==> src/rtl/spatz_boot_ctrl_resp.sv <==
// rtl/spatz_boot_ctrl_resp.sv - boot control register window with req/rsp handshake
// Holds the boot entry point, issues per-core wake pulses and reports sticky status.
module spatz_boot_ctrl_resp #(
  parameter int unsigned           AddrWidth = 48,
  parameter int unsigned           DataWidth = 64,
  parameter int unsigned           NumCores  = 2,
  parameter logic [AddrWidth-1:0]  BaseAddr  = '0,
  localparam int unsigned          StrbWidth = DataWidth / 8
) (
  input  logic                 clk_i,
  input  logic                 rst_ni,
  input  logic [AddrWidth-1:0] q_addr_i,
  input  logic                 q_write_i,
  input  logic [DataWidth-1:0] q_data_i,
  input  logic [StrbWidth-1:0] q_strb_i,
  input  logic [3:0]           q_amo_i,
  input  logic                 q_valid_i,
  output logic                 q_ready_o,
  output logic [DataWidth-1:0] p_data_o,
  output logic                 p_error_o,
  output logic                 p_valid_o,
  input  logic                 p_ready_i,
  output logic [31:0]          entry_point_o,
  output logic [NumCores-1:0]  debug_req_o,
  output logic                 entry_valid_o
);

  typedef enum logic {S_IDLE, S_RESP} state_e;

  state_e                r_state;
  logic [31:0]           r_entry;
  logic                  r_entry_valid;
  logic                  r_woken;
  logic [NumCores-1:0]   r_debug_req;
  logic                  r_p_valid;
  logic [DataWidth-1:0]  r_p_data;
  logic                  r_p_error;

  logic [AddrWidth-1:0]  w_offset;
  logic                  w_hit;
  logic                  w_err;
  logic                  w_sel_boot;
  logic                  w_sel_wake;
  logic                  w_sel_status;
  logic [DataWidth-1:0]  w_rdata;
  logic [NumCores-1:0]   w_mask;
  logic                  w_unused;

  // Addresses below BaseAddr wrap to a huge offset and therefore miss.
  assign w_offset     = q_addr_i - BaseAddr;
  assign w_hit        = (w_offset < AddrWidth'(24)) && (w_offset[2:0] == 3'b000);
  assign w_err        = !w_hit || (q_amo_i != 4'd0);
  assign w_sel_boot   = w_hit && (w_offset[4:3] == 2'd0);
  assign w_sel_wake   = w_hit && (w_offset[4:3] == 2'd1);
  assign w_sel_status = w_hit && (w_offset[4:3] == 2'd2);
  assign w_mask       = q_data_i[NumCores-1:0];
  assign w_unused     = ^{q_data_i[DataWidth-1:32], q_strb_i[StrbWidth-1:4]};

  always_comb begin
    w_rdata = '0;
    if (!q_write_i && !w_err) begin
      if (w_sel_boot)   w_rdata = DataWidth'(r_entry);
      if (w_sel_status) w_rdata = DataWidth'({r_woken, r_entry_valid});
    end
  end

  always_ff @(posedge clk_i or negedge rst_ni) begin
    if (!rst_ni) begin
      r_state       <= S_IDLE;
      r_entry       <= '0;
      r_entry_valid <= 1'b0;
      r_woken       <= 1'b0;
      r_debug_req   <= '0;
      r_p_valid     <= 1'b0;
      r_p_data      <= '0;
      r_p_error     <= 1'b0;
    end else begin
      r_debug_req <= '0;
      case (r_state)
        S_IDLE: begin
          if (q_valid_i) begin
            r_state   <= S_RESP;
            r_p_valid <= 1'b1;
            r_p_data  <= w_rdata;
            r_p_error <= w_err;
            if (q_write_i && !w_err) begin
              if (w_sel_boot) begin
                for (int i = 0; i < 4; i++) begin
                  if (q_strb_i[i]) r_entry[8*i +: 8] <= q_data_i[8*i +: 8];
                end
                if (|q_strb_i[3:0]) r_entry_valid <= 1'b1;
              end
              // The wake pulse fires on acceptance, not on the response handshake.
              if (w_sel_wake && q_strb_i[0]) begin
                r_debug_req <= w_mask;
                if (|w_mask) r_woken <= 1'b1;
              end
            end
          end
        end
        S_RESP: begin
          if (p_ready_i) begin
            r_state   <= S_IDLE;
            r_p_valid <= 1'b0;
            r_p_data  <= '0;
            r_p_error <= 1'b0;
          end
        end
        default: r_state <= S_IDLE;
      endcase
    end
  end

  assign q_ready_o     = rst_ni && (r_state == S_IDLE);
  assign p_valid_o     = r_p_valid;
  assign p_data_o      = r_p_data;
  assign p_error_o     = r_p_error;
  assign entry_point_o = r_entry;
  assign entry_valid_o = r_entry_valid;
  assign debug_req_o   = r_debug_req;

endmodule

==> config.mk <==
export PLATFORM = ihp-sg13g2
export DESIGN_NAME = spatz_boot_ctrl_resp
export DESIGN_NICKNAME = d
export VERILOG_FILES = /design/src/rtl/spatz_boot_ctrl_resp.sv
export SDC_FILE = /design/constraint.sdc
export NUM_CORES = 1
export LEC_CHECK = 0
export BUFFER_PORTS_ARGS = -buffer_cell sg13g2_buf_1
export CAP_MARGIN = 20
export CORE_AREA = 18 18 110 158
export CTS_CLUSTER_SIZE = 6
export DETAILED_ROUTE_END_ITERATION = 7
export DIE_AREA = 0 0 128 176
export HOLD_SLACK_MARGIN = 0.06
export PLACE_DENSITY = 0.9
export SLEW_MARGIN = 20
export SYNTH_ARGS = -nofsm -noshare
export SYNTH_HDL_FRONTEND = slang
export SYNTH_SLANG_ARGS = --single-unit
==> constraint.sdc <==
create_clock -name clk_i -period 4.7 [get_ports clk_i]
set_clock_uncertainty 0.15 [all_clocks]
set_input_delay 0.705 -clock clk_i [delete_from_list [all_inputs] [get_ports clk_i]]
set_output_delay 0.705 -clock clk_i [all_outputs]
set_load 0.05 [all_outputs]
==> ihp-sg13g2_excerpts/config.mk <==
# From ihp-sg13g2/config.mk (excerpt)
# A value set with ?= is a default, which the design's own settings replace.
export DONT_USE_CELLS += \
sg13g2_lgcp_1 \
sg13g2_sighold \
sg13g2_slgcp_1 \
sg13g2_dfrbp_2
export CORE_MARGIN ?= 17.5
export PLACE_DENSITY ?= 0.65
export MIN_ROUTING_LAYER    ?= Metal2
export MAX_ROUTING_LAYER    ?= Metal5
==> ihp-sg13g2_excerpts/tech.lef <==
# From ihp-sg13g2/lef/sg13g2_tech.lef (excerpt)
LAYER Metal1
  TYPE ROUTING ;
  DIRECTION HORIZONTAL ;
  PITCH 0.42 ;
  WIDTH 0.16 ;
END Metal1
LAYER Metal2
  TYPE ROUTING ;
  DIRECTION VERTICAL ;
  PITCH 0.48 ;
  WIDTH 0.20 ;
END Metal2
LAYER Metal3
  TYPE ROUTING ;
  DIRECTION HORIZONTAL ;
  PITCH 0.42 ;
  WIDTH 0.20 ;
END Metal3
LAYER Metal4
  TYPE ROUTING ;
  DIRECTION VERTICAL ;
  PITCH 0.48 ;
  WIDTH 0.20 ;
END Metal4
LAYER Metal5
  TYPE ROUTING ;
  DIRECTION HORIZONTAL ;
  PITCH 0.42 ;
  WIDTH 0.20 ;
END Metal5
# From ihp-sg13g2/lef/sg13g2_stdcell.lef (excerpt)
SITE CoreSite
  CLASS CORE ;
  SIZE 0.48 BY 3.78 ;
END CoreSite
==> ihp-sg13g2_excerpts/setRC.tcl <==
# From ihp-sg13g2/setRC.tcl (excerpt)
# Resistance in kohm and capacitance in pF, per um of wire. Final timing uses extracted values instead.
set_layer_rc -layer Metal2 -resistance 2.53519E-03 -capacitance 1.69121E-04
set_layer_rc -layer Metal3 -resistance 1.54329E-03 -capacitance 1.82832E-04
set_layer_rc -layer Metal4 -resistance 6.31424E-04 -capacitance 1.66454E-04
set_layer_rc -layer Metal5 -resistance 6.84051E-04 -capacitance 8.57431E-05
set_wire_rc -signal -resistance 2.07259E-03 -capacitance 1.73072E-04
set_wire_rc -clock -resistance 2.48603E-03 -capacitance 1.44812E-04
==> ihp-sg13g2_excerpts/cells.lib <==
/* Parts of the Liberty data used for synthesis and timing (excerpt, values as in the source).
   Cells: for some kinds of gate, the type with the most total area after synthesis of run 1. Some
   cells of the worst setup path after synthesis of run 1 are included. Delay tables are given for
   some arcs of that path, cut to the rows and columns near its slews and loads. Of an arc's
   conditions, only those that set its delay on the path are kept. Everything else is left out. */
/* ihp-sg13g2/lib/sg13g2_stdcell_typ_1p20V_25C.lib */
library (sg13g2_stdcell_typ_1p20V_25C) {
  delay_model : table_lookup;
  capacitive_load_unit (1,pf);
  leakage_power_unit : "1pW";
  time_unit : "1ns";
  voltage_unit : "1V";
  input_threshold_pct_fall : 50;
  input_threshold_pct_rise : 50;
  nom_temperature : 25;
  nom_voltage : 1.2;
  output_threshold_pct_fall : 50;
  output_threshold_pct_rise : 50;
  slew_lower_threshold_pct_fall : 20;
  slew_lower_threshold_pct_rise : 20;
  slew_upper_threshold_pct_fall : 80;
  slew_upper_threshold_pct_rise : 80;
  operating_conditions (sg13g2_stdcell_typ_1p20V_25C) {
    process : 1;
    temperature : 25;
    voltage : 1.2;
  }
  lu_table_template (TIMING_DELAY_7x7ds1) {
    variable_1 : input_net_transition;
    variable_2 : total_output_net_capacitance;
  }
  cell (sg13g2_a21o_1) {
    area : 12.7008;
    cell_leakage_power : 158.296;
    pin (X) {
      direction : "output";
      function : "((A1*A2)+B1)";
    }
    pin (A1) {
      direction : "input";
      capacitance : 0.00271758;
    }
    pin (A2) {
      direction : "input";
      capacitance : 0.00280734;
    }
    pin (B1) {
      direction : "input";
      capacitance : 0.00263163;
    }
  }
  cell (sg13g2_and2_1) {
    area : 9.072;
    cell_leakage_power : 137.61;
    pin (X) {
      direction : "output";
      function : "(A*B)";
    }
    pin (A) {
      direction : "input";
      capacitance : 0.00254256;
    }
    pin (B) {
      direction : "input";
      capacitance : 0.00253612;
    }
  }
  cell (sg13g2_buf_1) {
    area : 7.2576;
    cell_leakage_power : 110.317;
    pin (X) {
      direction : "output";
      function : "A";
    }
    pin (A) {
      direction : "input";
      capacitance : 0.00226339;
    }
  }
  cell (sg13g2_buf_4) {
    area : 14.5152;
    pin (X) {
      direction : "output";
      function : "A";
      timing () {
        related_pin : "A";
        timing_sense : positive_unate;
        timing_type : combinational;
        cell_fall (TIMING_DELAY_7x7ds1) {
          index_1 ("0.0186, 0.0966");
          index_2 ("0.001, 0.0936, 0.156");
          values ( \
            "0.0624446, 0.126646, 0.162059", \
            "0.0998451, 0.165055, 0.200625" \
          );
        }
      }
    }
    pin (A) {
      direction : "input";
      capacitance : 0.00370215;
    }
  }
  cell (sg13g2_dfrbpq_1) {
    area : 48.9888;
    cell_leakage_power : 510.516;
    pin (Q) {
      direction : "output";
      function : "IQ";
    }
    pin (CLK) {
      direction : "input";
      capacitance : 0.00276968;
    }
    pin (D) {
      direction : "input";
      capacitance : 0.00141962;
    }
    pin (RESET_B) {
      direction : "input";
      capacitance : 0.00508666;
    }
    ff (IQ,IQN) {
      clear : "RESET_B'";
      clocked_on : "CLK";
      next_state : "D";
    }
  }
  cell (sg13g2_mux2_1) {
    area : 18.144;
    cell_leakage_power : 246.339;
    pin (X) {
      direction : "output";
      function : "(!S*A0)+(S*A1)";
      timing () {
        related_pin : "S";
        timing_sense : negative_unate;
        timing_type : combinational;
        when : "(A0 * !A1)";
        cell_fall (TIMING_DELAY_7x7ds1) {
          index_1 ("0.0966, 0.174, 0.3294");
          index_2 ("0.001, 0.0234");
          values ( \
            "0.171992, 0.237997", \
            "0.193266, 0.259153", \
            "0.223782, 0.289763" \
          );
        }
      }
    }
    pin (A0) {
      direction : "input";
      capacitance : 0.00278055;
    }
    pin (A1) {
      direction : "input";
      capacitance : 0.00288461;
    }
    pin (S) {
      direction : "input";
      capacitance : 0.00505031;
    }
  }
  cell (sg13g2_nand4_1) {
    area : 10.8864;
    pin (Y) {
      direction : "output";
      function : "!(A*B*C*D)";
      timing () {
        related_pin : "D";
        timing_sense : negative_unate;
        timing_type : combinational;
        cell_fall (TIMING_DELAY_7x7ds1) {
          index_1 ("0.0186, 0.0966");
          index_2 ("0.001, 0.0234, 0.039");
          values ( \
            "0.0829563, 0.26089, 0.383439", \
            "0.108794, 0.289985, 0.412895" \
          );
        }
      }
    }
    pin (A) {
      direction : "input";
      capacitance : 0.00287103;
    }
    pin (B) {
      direction : "input";
      capacitance : 0.00301034;
    }
    pin (C) {
      direction : "input";
      capacitance : 0.00302907;
    }
    pin (D) {
      direction : "input";
      capacitance : 0.00299934;
    }
  }
  cell (sg13g2_nor3_2) {
    area : 16.3296;
    pin (Y) {
      direction : "output";
      function : "!(A+B+C)";
      timing () {
        related_pin : "B";
        timing_sense : negative_unate;
        timing_type : combinational;
        cell_rise (TIMING_DELAY_7x7ds1) {
          index_1 ("0.0186, 0.0966");
          index_2 ("0.001, 0.0468, 0.078");
          values ( \
            "0.0646975, 0.269395, 0.406645", \
            "0.0892436, 0.298488, 0.43628" \
          );
        }
      }
    }
    pin (A) {
      direction : "input";
      capacitance : 0.00575969;
    }
    pin (B) {
      direction : "input";
      capacitance : 0.0057518;
    }
    pin (C) {
      direction : "input";
      capacitance : 0.00557185;
    }
  }
  cell (sg13g2_nor4_2) {
    area : 21.7728;
    pin (Y) {
      direction : "output";
      function : "!(A+B+C+D)";
      timing () {
        related_pin : "A";
        timing_sense : negative_unate;
        timing_type : combinational;
        cell_rise (TIMING_DELAY_7x7ds1) {
          index_1 ("0.0186, 0.0966, 0.174");
          index_2 ("0.001, 0.0468, 0.078");
          values ( \
            "0.111204, 0.386114, 0.570494", \
            "0.13666, 0.41212, 0.597162", \
            "0.153314, 0.431654, 0.616906" \
          );
        }
      }
    }
    pin (A) {
      direction : "input";
      capacitance : 0.00575888;
    }
    pin (B) {
      direction : "input";
      capacitance : 0.00571716;
    }
    pin (C) {
      direction : "input";
      capacitance : 0.00567206;
    }
    pin (D) {
      direction : "input";
      capacitance : 0.00553397;
    }
  }
  cell (sg13g2_or3_1) {
    area : 12.7008;
    pin (X) {
      direction : "output";
      function : "(A+B+C)";
      timing () {
        related_pin : "A";
        timing_sense : positive_unate;
        timing_type : combinational;
        cell_fall (TIMING_DELAY_7x7ds1) {
          index_1 ("0.0966, 0.174");
          index_2 ("0.001, 0.0234");
          values ( \
            "0.159973, 0.235072", \
            "0.178827, 0.255109" \
          );
        }
      }
    }
    pin (A) {
      direction : "input";
      capacitance : 0.00259423;
    }
    pin (B) {
      direction : "input";
      capacitance : 0.00252763;
    }
    pin (C) {
      direction : "input";
      capacitance : 0.00240308;
    }
  }
}
---- Word-level counts from Yosys, hierarchy flattened ----
Index checks and enable logic that the tools add are counted.
word-level totals
  memories ................................ 0
  flip-flop bits (word level) ............. 103
  logic and storage cells ................. 59
  bits in latches ......................... 0
  bits of input ports ..................... 129
  output and inout bits ................... 102
  memory bits (writable) .................. 0
  ROM bits ................................ 0
operators by class
  multipliers ............................. 0
  mux-type cells .......................... 18
  div/mod/pow operators ................... 0
  $lt $le $gt $ge ......................... 1
  reduce and logical (&&, ||, !) cells .... 24
  shift-type cells ........................ 0
  add/sub/neg operators ................... 0
  bitwise logic cells ..................... 1
  eq/ne operators ......................... 4
operators with widths
  cell                 count
  $mux 64              4
  $pmux 64 s2          1
  $lt 48x5->1 const B  1
  $mux 32              1
  $reduce_and 5->1     6
  $logic_and 1x1->1    8
  $mux 2               4
  $pmux 1 s2           3
  $mux 1               5
  $ne 2x2->1 const B   2
  $reduce_bool 4->1    1
  $reduce_or 4->1      1
  $logic_not 1->1      3
  $logic_not 3->1      1
  $eq 2x1->1 const B   1
  $eq 2x2->1 const B   1
  $logic_not 2->1      1
  $reduce_and 2->1     1
  $reduce_or 2->1      1
  $logic_or 1x1->1     1
  $not 1->1            1

---- Longest topological paths before layout ----
Gate-level depths: netlist of run 1.
  word-level depth ........................ 9
  gate-level depth with buffers ........... 8
  mapped depth without buffers ............ 5

---- Worst setup path before layout of run 1 ----
Ideal clock, no wire load.
  path kind ............................... input -> register
  start point ............................. input q_addr_i[31]
  end point ............................... register r_entry[0] (netlist: entry_point_o[0])
  arrival time ............................ 1.749 ns
  required time ........................... 4.426 ns
  setup slack ............................. 2.677 ns
  library setup time ...................... 0.124 ns
  path buffers ............................ 1
  stages .................................. 6
  cells stage by stage .................... nor4_2 nand4_1 or3_1 buf_4 nor3_2 mux2_1
on the way
  word-level cells in the longest chain between the ends .. 7
  elaborated cells on any way between the ends .. 8
  those cells by class .................... 1 x order compare; 7 x reduce/logical
RTL lines
  item                             line  text
  from (decl)                      12    input logic [AddrWidth-1:0] q_addr_i,
  $lt 48x5->1 *                    51    assign w_hit = (w_offset < AddrWidth'(24)) && (w_offset[2:0] == 3'b000);
  $logic_and 1x1->1 *              51
  $logic_not 1->1                  52    assign w_err = !w_hit || (q_amo_i != 4'd0);
  $logic_or 1x1->1                 52
  $logic_not 1->1                  86    if (q_write_i && !w_err) begin
  $logic_and 1x1->1                86
  $reduce_and 5->1 (no line) *     -
  to (signal, indexed assignment)  89    if (q_strb_i[i]) r_entry[8*i +: 8] <= q_data_i[8*i +: 8];
  to (decl)                        31    logic [31:0] r_entry;
Mark *: on every way between the ends. The rest lies on a longest branch, timed or not.
A chain may end at the register's enable or synchronous reset.

---- Final worst setup path of run 1 ----
  start point ............................. input q_addr_i[22]
  end point ............................... register r_p_data[25] (netlist: p_data_o[25])
on the way
  word-level cells in the longest chain between the ends .. 9
  elaborated cells on any way between the ends .. 13
  those cells by class .................... 1 x order compare; 5 x mux; 7 x reduce/logical
RTL lines
  item                  line  text
  $lt 48x5->1 *         51
  $logic_and 1x1->1 *   51
  $logic_not 1->1       52
  $logic_or 1x1->1      52
  $logic_not 1->1       61    if (!q_write_i && !w_err) begin
  $logic_and 1x1->1     61
  $mux 64 *             61
  $mux 64 *             81    if (q_valid_i) begin
  $pmux 64 s2 *         79    case (r_state)
  to (signal assigned)  84    r_p_data <= w_rdata;
  to (decl)             36    logic [DataWidth-1:0] r_p_data;
Mark *: on every way between the ends. The rest lies on a longest branch, timed or not. The select of a mux whose other input is x is not followed.

---- Cells and area after synthesis of run 1, for the excerpt's cell types ----
instances and area
  cell                           count  area (um2)
  dfrbpq_1                       71     3478.2
  mux2_1                         32     580.6
  a21o_1                         32     406.4
  and2_1                         35     317.5
  buf_1                          36     261.3
  nor4_2                         5      108.9
  nor3_2                         4      65.3
  nand4_1                        3      32.7
  buf_4                          1      14.5
  or3_1                          1      12.7
  types not in the excerpt (16)  51     473.6
  total                          271    5751.6

---- Slew, load and delay along the worst setup path after synthesis of run 1 ----
Ideal clock, no wire load.
start of the path
  path kind ............................... input -> register
  input arrival ........................... 0.7050 ns
arc by arc
  cell     arc   edge in and out  slew at the input (ns)  output load (pF)  cell delay (ns)
  nor4_2   A->Y  fall->rise       0.0000                  0.0031            0.1179
  nand4_1  D->Y  rise->fall       0.0886                  0.0114            0.1904
  or3_1    A->X  fall->fall       0.1652                  0.0036            0.1853
  buf_4    A->X  fall->fall       0.0371                  0.0230            0.0866
  nor3_2   B->Y  fall->rise       0.0330                  0.0408            0.2477
  mux2_1   S->X  rise->fall       0.2865                  0.0014            0.2166
at the end point
  arrival time ............................ 1.7495 ns
  required time ........................... 4.4265 ns
  setup slack ............................. 2.6770 ns

==> run_results.csv, run 1 <==
group,metric,value,unit
run_status,outcome,"complete, but fails checks",
run_status,violations,"fanout limit",
placed_design,dp_hpwl,11740,um
floorplan,dieArea,0.02253,mm^2
final_layout,drive_gt1_frac,0.05567,
route,vias,2535,
critical_path,critPathLaunch,"q_addr_i[22]",
final_layout,areaGrowthSynthToFinish,28.83,%
final_layout,nNetsFinal,589,
final_layout,layout_commonest_cell,"buf_1",
floorplan,die_w,128,um
floorplan,row_count,36,
route,ant_nets,0,
sta,timing.final.crit_share,0.5376,
critical_path,critPathCaptureType,"register",
placed_design,io_buffers,162,
sta,slew_viol_final,0,
global_routing,grt_pass1_wl,20880,um
final_layout,multi_input_area,0.001940,mm^2
cts,clock_latency,0.33,ns
cts,clock_path_buffers,2,
final_layout,fillers,649,
sta,slew_headroom,0.8038,
global_routing,antenna_found_initial,0,
route,drtIter0Drc,142,
critical_path,crit_path_end,"p_data_o[25]",
logic_synthesis,yosysTopAreaCellShare,0.6047,
critical_path,path_buf_inv,4,
power_and_ir_drop,power_density,179.7,mW/mm^2
critical_path,reg2regPathDepth,8,
critical_path,cp_max_fo,8,
logic_synthesis,synth_cells,271,
placed_design,place.gp.congestion,0.6229,
logic_synthesis,synth_area_leader_cell,"dfrbpq_1",
critical_path,startpoint_type,"input port",
final_layout,instances_no_fill,467,
global_routing,grt_pass1_vias,2727,
power_and_ir_drop,vdd_drop_max,1.040,mV
critical_path,crit_required,4.76,ns
global_routing,grt.total_usage,0.08792,
route,drc,0,
sta,period_needed,2.527,ns
floorplan,io_pins,231,
route,route.detailed.wl_per_inst,29.96,um
critical_path,path_depth,9,
cts,root_buffer,"buf_4",
critical_path,slowest_delay,0.46,ns
route,drtPass1Iterations,4,
logic_synthesis,ys_types,26,
cts,cts_tree,"built",
floorplan,die_h,176,um
sta,setup_viol,0,
global_routing,gr-total-overflow,0,
cts,clkTransAtPathRegs,0.03,ns
critical_path,crit_type,"input port to register",
logic_synthesis,seq_area_frac_synth,0.6047,
worst_hold_path,hold_class,"register to register",
worst_hold_path,min_from,"p_data_o[0]",
cts,ctsHtreeMaxLevel,4,
sta,tightest_slew,0.4920,ns
route,finalWirelength,13990,um
floorplan,tap_cells,0,
critical_path,worstReg2RegStart,"r_state",
sta,setup_tns,0,ns
critical_path,crit_slowest_cell,"nand4_1",
logic_synthesis,ys_ff_latch,71,
global_routing,use_metal2,0.2329,
route,via_per_inst,5.428,
sta,fmax,395.8,MHz
cts,postCtsHoldBufs,0,
logic_synthesis,syn_area,0.005752,mm^2
critical_path,r2r_slack,2.97,ns
sta,grt_setup_unrepaired,"false",
floorplan,core_area,0.01248,mm^2
flow_run,maxCapViolations,0,
critical_path,crit_family,"simple AND/OR/NAND/NOR gates",
placed_design,place_inst,441,
global_routing,use_metal4,0.002467,
global_routing,grt_busiest_layer,"Metal2",
final_layout,antenna_cells,0,
global_routing,gr-usage-metal3,0.1273,
final_layout,regArea,0.003478,mm^2
global_routing,grt_max_degree,17,
cts,cts_sinks,71,
critical_path,cp_common_cell,"buf_1",
logic_synthesis,syn_area_per_cell,21.22,um^2
cts,cts_setup_buffers,0,
logic_synthesis,synthFlopType,"dfrbpq_1",
critical_path,path_cells,"buf_1 > nor4_1 > nand4_1 > nor4_2 > and2_1 > buf_1 > buf_1 > buf_1 > a21o_1",
critical_path,r2r_end,"p_data_o[25]",
final_layout,final_cell_mix,"buf_1 (181), dfrbpq_1 (71), and2_1 (35)",
sta,hold_viol,0,
cts,cts-resized-gates,0,
cts,cts-buffers-inserted,17,
critical_path,worstPathArrival,2.59,ns
floorplan,initial_core_util,0.4610,
power_and_ir_drop,p_leak,354.4,nW
logic_synthesis,netlist_top_cells_area,"dfrbpq_1 (60%), mux2_1 (10%), a21o_1 (7.1%)",
sta,drv_fanout,1,
logic_synthesis,yosys_warnings,1,
==> how the worst min path moves through the flow <==
| stage | endpoint | cells after the start |
|---|---|---|
| 2_1_floorplan | r_woken | 1 |
| 4_1_cts | p_data_o[0] | 2 |
| 3_3_place_gp | p_data_o[0] | 2 |
| 3_5_place_dp | p_data_o[0] | 2 |
| 5_1_grt | r_woken | 1 |
| 6_report | p_data_o[0] | 2 |
==> stage by stage <==
step / utilization / worst slack [ns] / hold WS (ns) / area, um^2 / power (mW)
after floorplan: - / 2.677 / 0.1136 / 5977 / 0.8817
after detailed placement: 0.5586 / 1.847 / 0.1257 / 6969 / 0.9135
after global placement: 0.5586 / 1.888 / 0.1234 / 6969 / 0.9112
after CTS: 0.5940 / 2.191 / 0.1353 / 7410 / 1.338
final: 0.5940 / 2.173 / 0.1340 / 7410 / 1.332
after global routing: 0.5940 / 2.007 / 0.1525 / 7410 / 1.370
==> sequential cells by signal, summed over array words and instances (netlist names) <==
name and count:
debug_req_o 2, entry_point_o 32, entry_valid_o 1, p_data_o 32
p_error_o 1, p_valid_o 1, r_state 1, r_woken 1
==> area by class of cell <==
cell class,instances,area share
inverter,1,0.0007346
clock buffer,17,0.05289
timing repair buffer,181,0.1773
multi-input combinational,156,0.2618
tie,32,0.03134
clock inverter,9,0.006611
sequential,71,0.4694
==> synthesized netlist by cell type (all sizes together) (3+ instances only) <==
master / count
nand2: 5
mux2: 32
a21oi: 5
or2: 3
nand4: 3
o21ai: 3
and2: 35
nand3: 5
nor2b: 3
nor3: 4
dfrbpq: 71
a21o: 32
nor4: 14
nor2: 5
buf: 42
==> where the power goes <==
group / switching, mW / internal, mW
registers: 0.00263 / 0.822
logic: 0.0620 / 0.0197
clock network: 0.163 / 0.262
==> per-layer routing <==
metal,wire length (um),up-vias
Metal1,-,1324
Metal2,8006,1179
Metal3,5804,32
Metal4,177,0
Metal5,0,-
==> logic make-up (layout without fill, tap and decap cells) <==
| group | after synthesis | in the layout | synth area share |
|---|---|---|---|
| AND/OR/NAND/NOR | 84 | 84 | 0.1530 |
| flip-flops | 71 | 71 | 0.6047 |
| buffers and inverters | 43 | 208 | 0.05678 |
| AO/OA/AOI/OAI | 40 | 40 | 0.08328 |
| multiplexers | 32 | 32 | 0.1009 |
| other | 1 | 32 | 0.001262 |
==> worst reg2reg max path, stage by stage (launching register included) <==
cell and delay, ns:
dfrbpq_1 0.23, nor2b_1 0.13, nand3b_1 0.15, nor2b_1 0.08, and2_1 0.16, buf_1 0.19, buf_1 0.18, buf_1 0.20
a21o_1 0.15
Power figures use the tool's default switching activity.
==> run 2, diff against run 1 <==
--- a/config.mk
+++ b/config.mk
@@ -7,12 +7,12 @@
 export LEC_CHECK = 0
 export BUFFER_PORTS_ARGS = -buffer_cell sg13g2_buf_1
 export CAP_MARGIN = 20
-export CORE_AREA = 18 18 110 158
+export CORE_AREA = 18 18 117 169
 export CTS_CLUSTER_SIZE = 6
 export DETAILED_ROUTE_END_ITERATION = 7
-export DIE_AREA = 0 0 128 176
+export DIE_AREA = 0 0 135 187
 export HOLD_SLACK_MARGIN = 0.06
-export PLACE_DENSITY = 0.9
+export PLACE_DENSITY = 0.83
 export SLEW_MARGIN = 20
 export SYNTH_ARGS = -nofsm -noshare
 export SYNTH_HDL_FRONTEND = slang
==> constraint.sdc (replaced) <==
create_clock -name clk_i -period 2.3 [get_ports clk_i]
set_clock_uncertainty 0.15 [all_clocks]
set_input_delay 0.345 -clock clk_i [delete_from_list [all_inputs] [get_ports clk_i]]
set_output_delay 0.345 -clock clk_i [all_outputs]
set_load 0.05 [all_outputs]
==> run_results.csv, run 2 (synthesis gave the netlist of run 1 again) <==
group,metric,value,unit
route,via_per_inst,5.536,
cts,clkTransAtPathRegs,0.03,ns
route,finalWirelength,14450,um
cts,cts-buffers-inserted,17,
sta,grt_setup_unrepaired,"false",
placed_design,place_ws,0.2873,ns
floorplan,die_h,187,um
power_and_ir_drop,combPwrFrac,0.051,
route,route.detailed.wl_per_inst,30.48,um
run_status,outcome,"complete, but fails checks",
global_routing,grt_pass1_wl,21010,um
cts,cts-resized-gates,0,
power_and_ir_drop,internal-power,2.775,mW
placed_design,dp_hpwl,12310,um
sta,worst_slack,0.6035,ns
floorplan,initial_core_util,0.3965,
sta,drv_fanout,1,
critical_path,worstPathArrival,1.72,ns
global_routing,grt_pass1_vias,2789,
floorplan,io_pins,231,
cts,cts_sinks,71,
critical_path,critPathCaptureType,"register",
cts,ctsHtreeMaxLevel,4,
cts,root_buffer,"buf_8",
final_layout,layout_commonest_cell,"buf_1",
route,ant_nets,0,
worst_hold_path,hold_class,"input port to register",
sta,setup_viol,0,
final_layout,areaGrowthSynthToFinish,35.96,%
floorplan,tap_cells,0,
power_and_ir_drop,clock_power_share,0.441,
power_and_ir_drop,p_sw,545.2,uW
cts,cts_setup_buffers,0,
sta,period_needed,1.697,ns
cts,cts_tree,"built",
run_status,violations,"fanout limit",
floorplan,dieArea,0.02525,mm^2
route,drtIter0Drc,126,
power_and_ir_drop,p_total,3.321,mW
global_routing,gr-total-overflow,0,
final_layout,postLayoutCoreUtil,0.5391,
cts,clock_latency,0.29,ns
placed_design,place.gp.congestion,0.6351,
route,wl_metal3,6051,um
route,drtPass1Iterations,4,
sta,slew_headroom,0.8452,
cts,clock_path_buffers,2,
sta,timing.final.crit_share,0.7376,
flow_run,maxCapViolations,0,
route,vias,2624,
sta,slew_viol_final,0,
placed_design,place_area,0.007022,mm^2
floorplan,core_area,0.01451,mm^2
power_and_ir_drop,p_leak,468.3,nW
power_and_ir_drop,vdd_drop_max,3.542,mV
route,wl_metal4,407,um
sta,tightest_slew,0.3880,ns
sta,fmax,589.4,MHz
route,route.layer.metal2.wl,7987,um
critical_path,startpoint_type,"input port",
critical_path,crit_type,"input port to register",
final_layout,nNetsFinal,596,
critical_path,crit_required,2.32,ns
sta,setup_tns,0,ns
power_and_ir_drop,switching_share,0.1642,
power_and_ir_drop,share_seq_of_total_power,0.508,
floorplan,row_count,39,
placed_design,io_buffers,162,
global_routing,grt_max_degree,17,
power_and_ir_drop,power_density,424.6,mW/mm^2
sta,hold_viol,0,
final_layout,final_cell_mix,"buf_1 (187), dfrbpq_1 (71), and2_1 (35)",
cts,postCtsHoldBufs,0,
final_layout,antenna_cells,0,
final_layout,drive_gt1_frac,0.05696,
floorplan,die_w,135,um
global_routing,grt.total_usage,0.07987,
critical_path,cp_max_fo,8,
final_layout,fin_area,0.007820,mm^2
global_routing,antenna_found_initial,0,
route,drc,0,
[run 2: changes by cell type in the layout (fill, tap and decap cells not counted), sizes merged]
cell and change:
buf +7
[run 2: final cells by class]
type                            count  area (um^2)
Timing Repair Buffer              188         1366
Inverter                            1        5.443
Clock inverter                      9        48.99
Tie cell                           32        232.2
Multi-Input combinational cell    156         1940
Sequential cell                    71         3478
Clock buffer                       17        749.3
Fill cell                         778         6686
[run 2: power by group through the flow]
stage                     logic (mW)  registers, mW  clock network, mW
final                          0.170           1.69               1.46
after global routing           0.185           1.69               1.54
after CTS                      0.168           1.69               1.48
after detailed placement       0.168           1.70                  0
after global placement         0.163           1.70                  0
after floorplan               0.0875           1.71                  0
[run 2: per-stage QoR]
stage	cells	hold slack, ns
floorplan	302	0.1136
global placement	448	0.1232
finish	474	0.07548
detailed placement	448	0.1272
global route	474	0.06321
CTS	474	0.06353
[run 2: final timing paths]
check,start,end,slack [ns],depth (start not counted)
worst min-delay path,q_data_i[0],debug_req_o[0],0.08,2
worst max-delay path,q_addr_i[31],p_data_o[27],0.60,7
max in group asynchronous,rst_ni,entry_point_o[24],1.08,4
min in group asynchronous,rst_ni,entry_point_o[14],0.25,1
worst min register to register,r_woken,r_woken,0.13,1
worst max register to register,r_state,entry_point_o[15],0.75,5
[run 2: metal layers]
metal	track usage	share of wire
Metal5	0	0
Metal4	0.003167	0.028
Metal3	0.1143	0.42
Metal2	0.2140	0.55
[run 2: worst max-delay path, stage by stage]
cell	delay (ns)
buf_1	0.07
nor4_2	0.15
nand4_1	0.23
nor4_2	0.28
and2_1	0.29
buf_1	0.21
a21o_1	0.15
==> run 3, diff against run 2 <==
--- a/config.mk
+++ b/config.mk
@@ -5,14 +5,15 @@
 export SDC_FILE = /design/constraint.sdc
 export NUM_CORES = 1
 export LEC_CHECK = 0
+export ABC_AREA = 1
 export BUFFER_PORTS_ARGS = -buffer_cell sg13g2_buf_1
 export CAP_MARGIN = 20
-export CORE_AREA = 18 18 117 169
+export CORE_AREA = 18 18 121 174
 export CTS_CLUSTER_SIZE = 6
 export DETAILED_ROUTE_END_ITERATION = 7
-export DIE_AREA = 0 0 135 187
+export DIE_AREA = 0 0 139 192
 export HOLD_SLACK_MARGIN = 0.06
-export PLACE_DENSITY = 0.83
+export PLACE_DENSITY = 0.82
 export SLEW_MARGIN = 20
 export SYNTH_ARGS = -nofsm -noshare
 export SYNTH_HDL_FRONTEND = slang
==> constraint.sdc (replaced) <==
create_clock -name clk_i -period 1.45 [get_ports clk_i]
set_clock_uncertainty 0.15 [all_clocks]
set_input_delay 0.2175 -clock clk_i [delete_from_list [all_inputs] [get_ports clk_i]]
set_output_delay 0.2175 -clock clk_i [all_outputs]
set_load 0.05 [all_outputs]
==> run_results.csv, run 3 <==
group,metric,value,unit
critical_path,critPathLaunch,"r_state",
cts,ctsHtreeMaxLevel,4,
final_layout,multi_input_area,0.002306,mm^2
cts,clkTransAtPathRegs,0.03,ns
route,via_per_inst,5.126,
final_layout,nNetsFinal,798,
sta,setup_tns,0,ns
logic_synthesis,synth_most_common_cell,"nand2_1",
run_status,violations,"fanout limit",
global_routing,antenna_found_initial,0,
route,route.detailed.wl_per_inst,25.97,um
placed_design,place_area,0.007954,mm^2
critical_path,slowest_delay,0.19,ns
final_layout,fin_area,0.009304,mm^2
sta,setup_viol,0,
logic_synthesis,yosysTopAreaCellShare,0.5534,
worst_hold_path,min_from,"q_write_i",
critical_path,startpoint_type,"register",
critical_path,cp_max_fo,8,
critical_path,crit_type,"register to register",
sta,period_needed,1.311,ns
cts,cts_sinks,71,
final_layout,regArea,0.003478,mm^2
cts,cts_tree,"built",
power_and_ir_drop,p_leak,479.3,nW
critical_path,crit_path_end,"p_data_o[27]",
final_layout,final_cell_mix,"buf_1 (199), nand2_1 (153), dfrbpq_1 (71)",
sta,tightest_slew,0.2507,ns
placed_design,place_ws,-0.1277,ns
critical_path,cp_common_cell,"nand2_1",
placed_design,dp_hpwl,13820,um
floorplan,die_h,192,um
logic_synthesis,netlist_top_cells_area,"dfrbpq_1 (55%), nand2_1 (18%), nand3_1 (8.1%)",
logic_synthesis,netlist_top_cells_count,"nand2_1 (153), dfrbpq_1 (71), nand3_1 (56)",
placed_design,place_inst,616,
sta,hold_viol,0,
sta,slew_headroom,0.9000,
logic_synthesis,syn_area_per_cell,15.22,um^2
placed_design,place.gp.congestion,0.6168,
floorplan,tap_cells,0,
cts,clock_latency,0.29,ns
critical_path,path_buf_inv,4,
floorplan,die_w,139,um
floorplan,io_pins,231,
logic_synthesis,yosys_warnings,1,
sta,drv_fanout,1,
cts,cts-buffers-inserted,17,
logic_synthesis,synthFlopType,"dfrbpq_1",
route,drtPass1Iterations,4,
route,wl_metal3,7254,um
route,dr.max_layer_used,"Metal4",
floorplan,row_count,41,
critical_path,path_depth,8,
sta,worst_slack,0.1393,ns
global_routing,grt.total_usage,0.09148,
floorplan,dieArea,0.02669,mm^2
global_routing,grt_max_degree,17,
route,drc,0,
critical_path,crit_required,1.45,ns
global_routing,gr-total-overflow,0,
logic_synthesis,syn_area,0.006285,mm^2
power_and_ir_drop,power_density,578.0,mW/mm^2
logic_synthesis,seq_area_frac_synth,0.5534,
power_and_ir_drop,vdd_drop_max,6.806,mV
worst_hold_path,hold_class,"input port to register",
floorplan,core_area,0.01592,mm^2
sta,hold_ws,0.08839,ns
final_layout,drive_gt1_frac,0.1036,
floorplan,initial_core_util,0.3948,
sta,fmax,763.0,MHz
route,vias,3465,
route,drtIter0Drc,276,
global_routing,grt_pass1_wl,26010,um
cts,clock_path_buffers,2,
critical_path,worstPathArrival,1.31,ns
final_layout,fillers,854,
logic_synthesis,synth_cells,413,
final_layout,areaGrowthSynthToFinish,48.04,%
route,finalWirelength,17560,um
final_layout,layout_commonest_cell,"buf_1",
logic_synthesis,ys_types,21,
final_layout,instances_no_fill,676,
route,route.layer.metal2.wl,9560,um
critical_path,critPathCaptureType,"register",
flow_run,maxCapViolations,0,
placed_design,io_buffers,162,
critical_path,r2r_end,"p_data_o[27]",
run_status,outcome,"complete, but fails checks",
critical_path,crit_family,"buffers and inverters",
critical_path,crit_slowest_cell,"dfrbpq_1",
logic_synthesis,ys_ff_latch,71,
cts,root_buffer,"buf_8",
critical_path,path_cells,"inv_1 > nand2_1 > buf_1 > nand2_1 > buf_1 > buf_2 > nand2_1 > o21ai_1",
final_layout,postLayoutCoreUtil,0.5845,
global_routing,grt_pass1_vias,3559,
route,wl_metal4,740,um
sta,slew_viol_final,0,
power_and_ir_drop,p_total,5.378,mW
sta,timing.final.crit_share,0.9039,
logic_synthesis,synth_area_leader_cell,"dfrbpq_1",
critical_path,r2r_slack,0.14,ns
final_layout,antenna_cells,0,
critical_path,reg2regPathDepth,8,
critical_path,worstReg2RegStart,"r_state",
route,ant_nets,0,
## run 3: cell types whose count changed after synthesis, sizes merged, moves of 10 or more
cell	previous run	this run
a21o	32	1
and2	35	0
inv	1	11
mux2	32	0
nand2	5	158
nand3	5	56
nor2	5	35
nor4	14	2
o21ai	3	16
## run 3: power by group
part | internal [mW] | switching [mW] | total, mW
Sequential | 2.67 | 0.00520 | 2.67
Clock | 1.67 | 0.657 | 2.32
Combinational | 0.136 | 0.244 | 0.380
## run 3: layer usage
metal,GRT usage,vias up
Metal5,0,-
Metal4,0.001064,0
Metal3,0.1288,104
Metal2,0.2528,1524
Metal1,-,1837
## run 3: worst min path at each step
stage                         to  slack, ns  cells after the start
floorplan                r_woken       0.13                      2
global placement    p_data_o[18]       0.13                      2
detailed placement  p_data_o[18]       0.13                      2
CTS                 p_data_o[11]       0.08                      5
global route        p_data_o[15]       0.08                      1
finish              p_data_o[11]       0.09                      5
## run 3: layout make-up
cell class | count | area share
clock buffer | 17 | 0.08054
timing repair buffer | 257 | 0.2611
multi-input combinational | 279 | 0.2479
sequential | 71 | 0.3738
tie | 32 | 0.02496
inverter | 11 | 0.006435
clock inverter | 9 | 0.005265
## run 3: what timing repair did
| item | in CTS | in global routing |
|---|---|---|
| setup buffers | 0 | 1 |
| hold endpoints to repair | 36 | 0 |
| resized for setup | 0 | 2 |
| endpoints found under the setup margin | 0 | 28 |
| hold buffers | 33 | 0 |
## run 3: kinds of logic after synthesis
| kind of cell | Yosys count | share of synthesized area |
|---|---|---|
| compound gates | 17 | 0.02512 |
| buf+inv | 62 | 0.07910 |
| flops | 71 | 0.5534 |
| other cells | 1 | 0.001155 |
| simple gates | 262 | 0.3412 |
## run 3: worst register-to-register path, stage by stage (launching register included)
cell	delay, ns
dfrbpq_1	0.19
inv_1	0.06
nand2_1	0.09
buf_1	0.12
nand2_1	0.05
buf_1	0.17
buf_2	0.17
nand2_1	0.06
o21ai_1	0.11
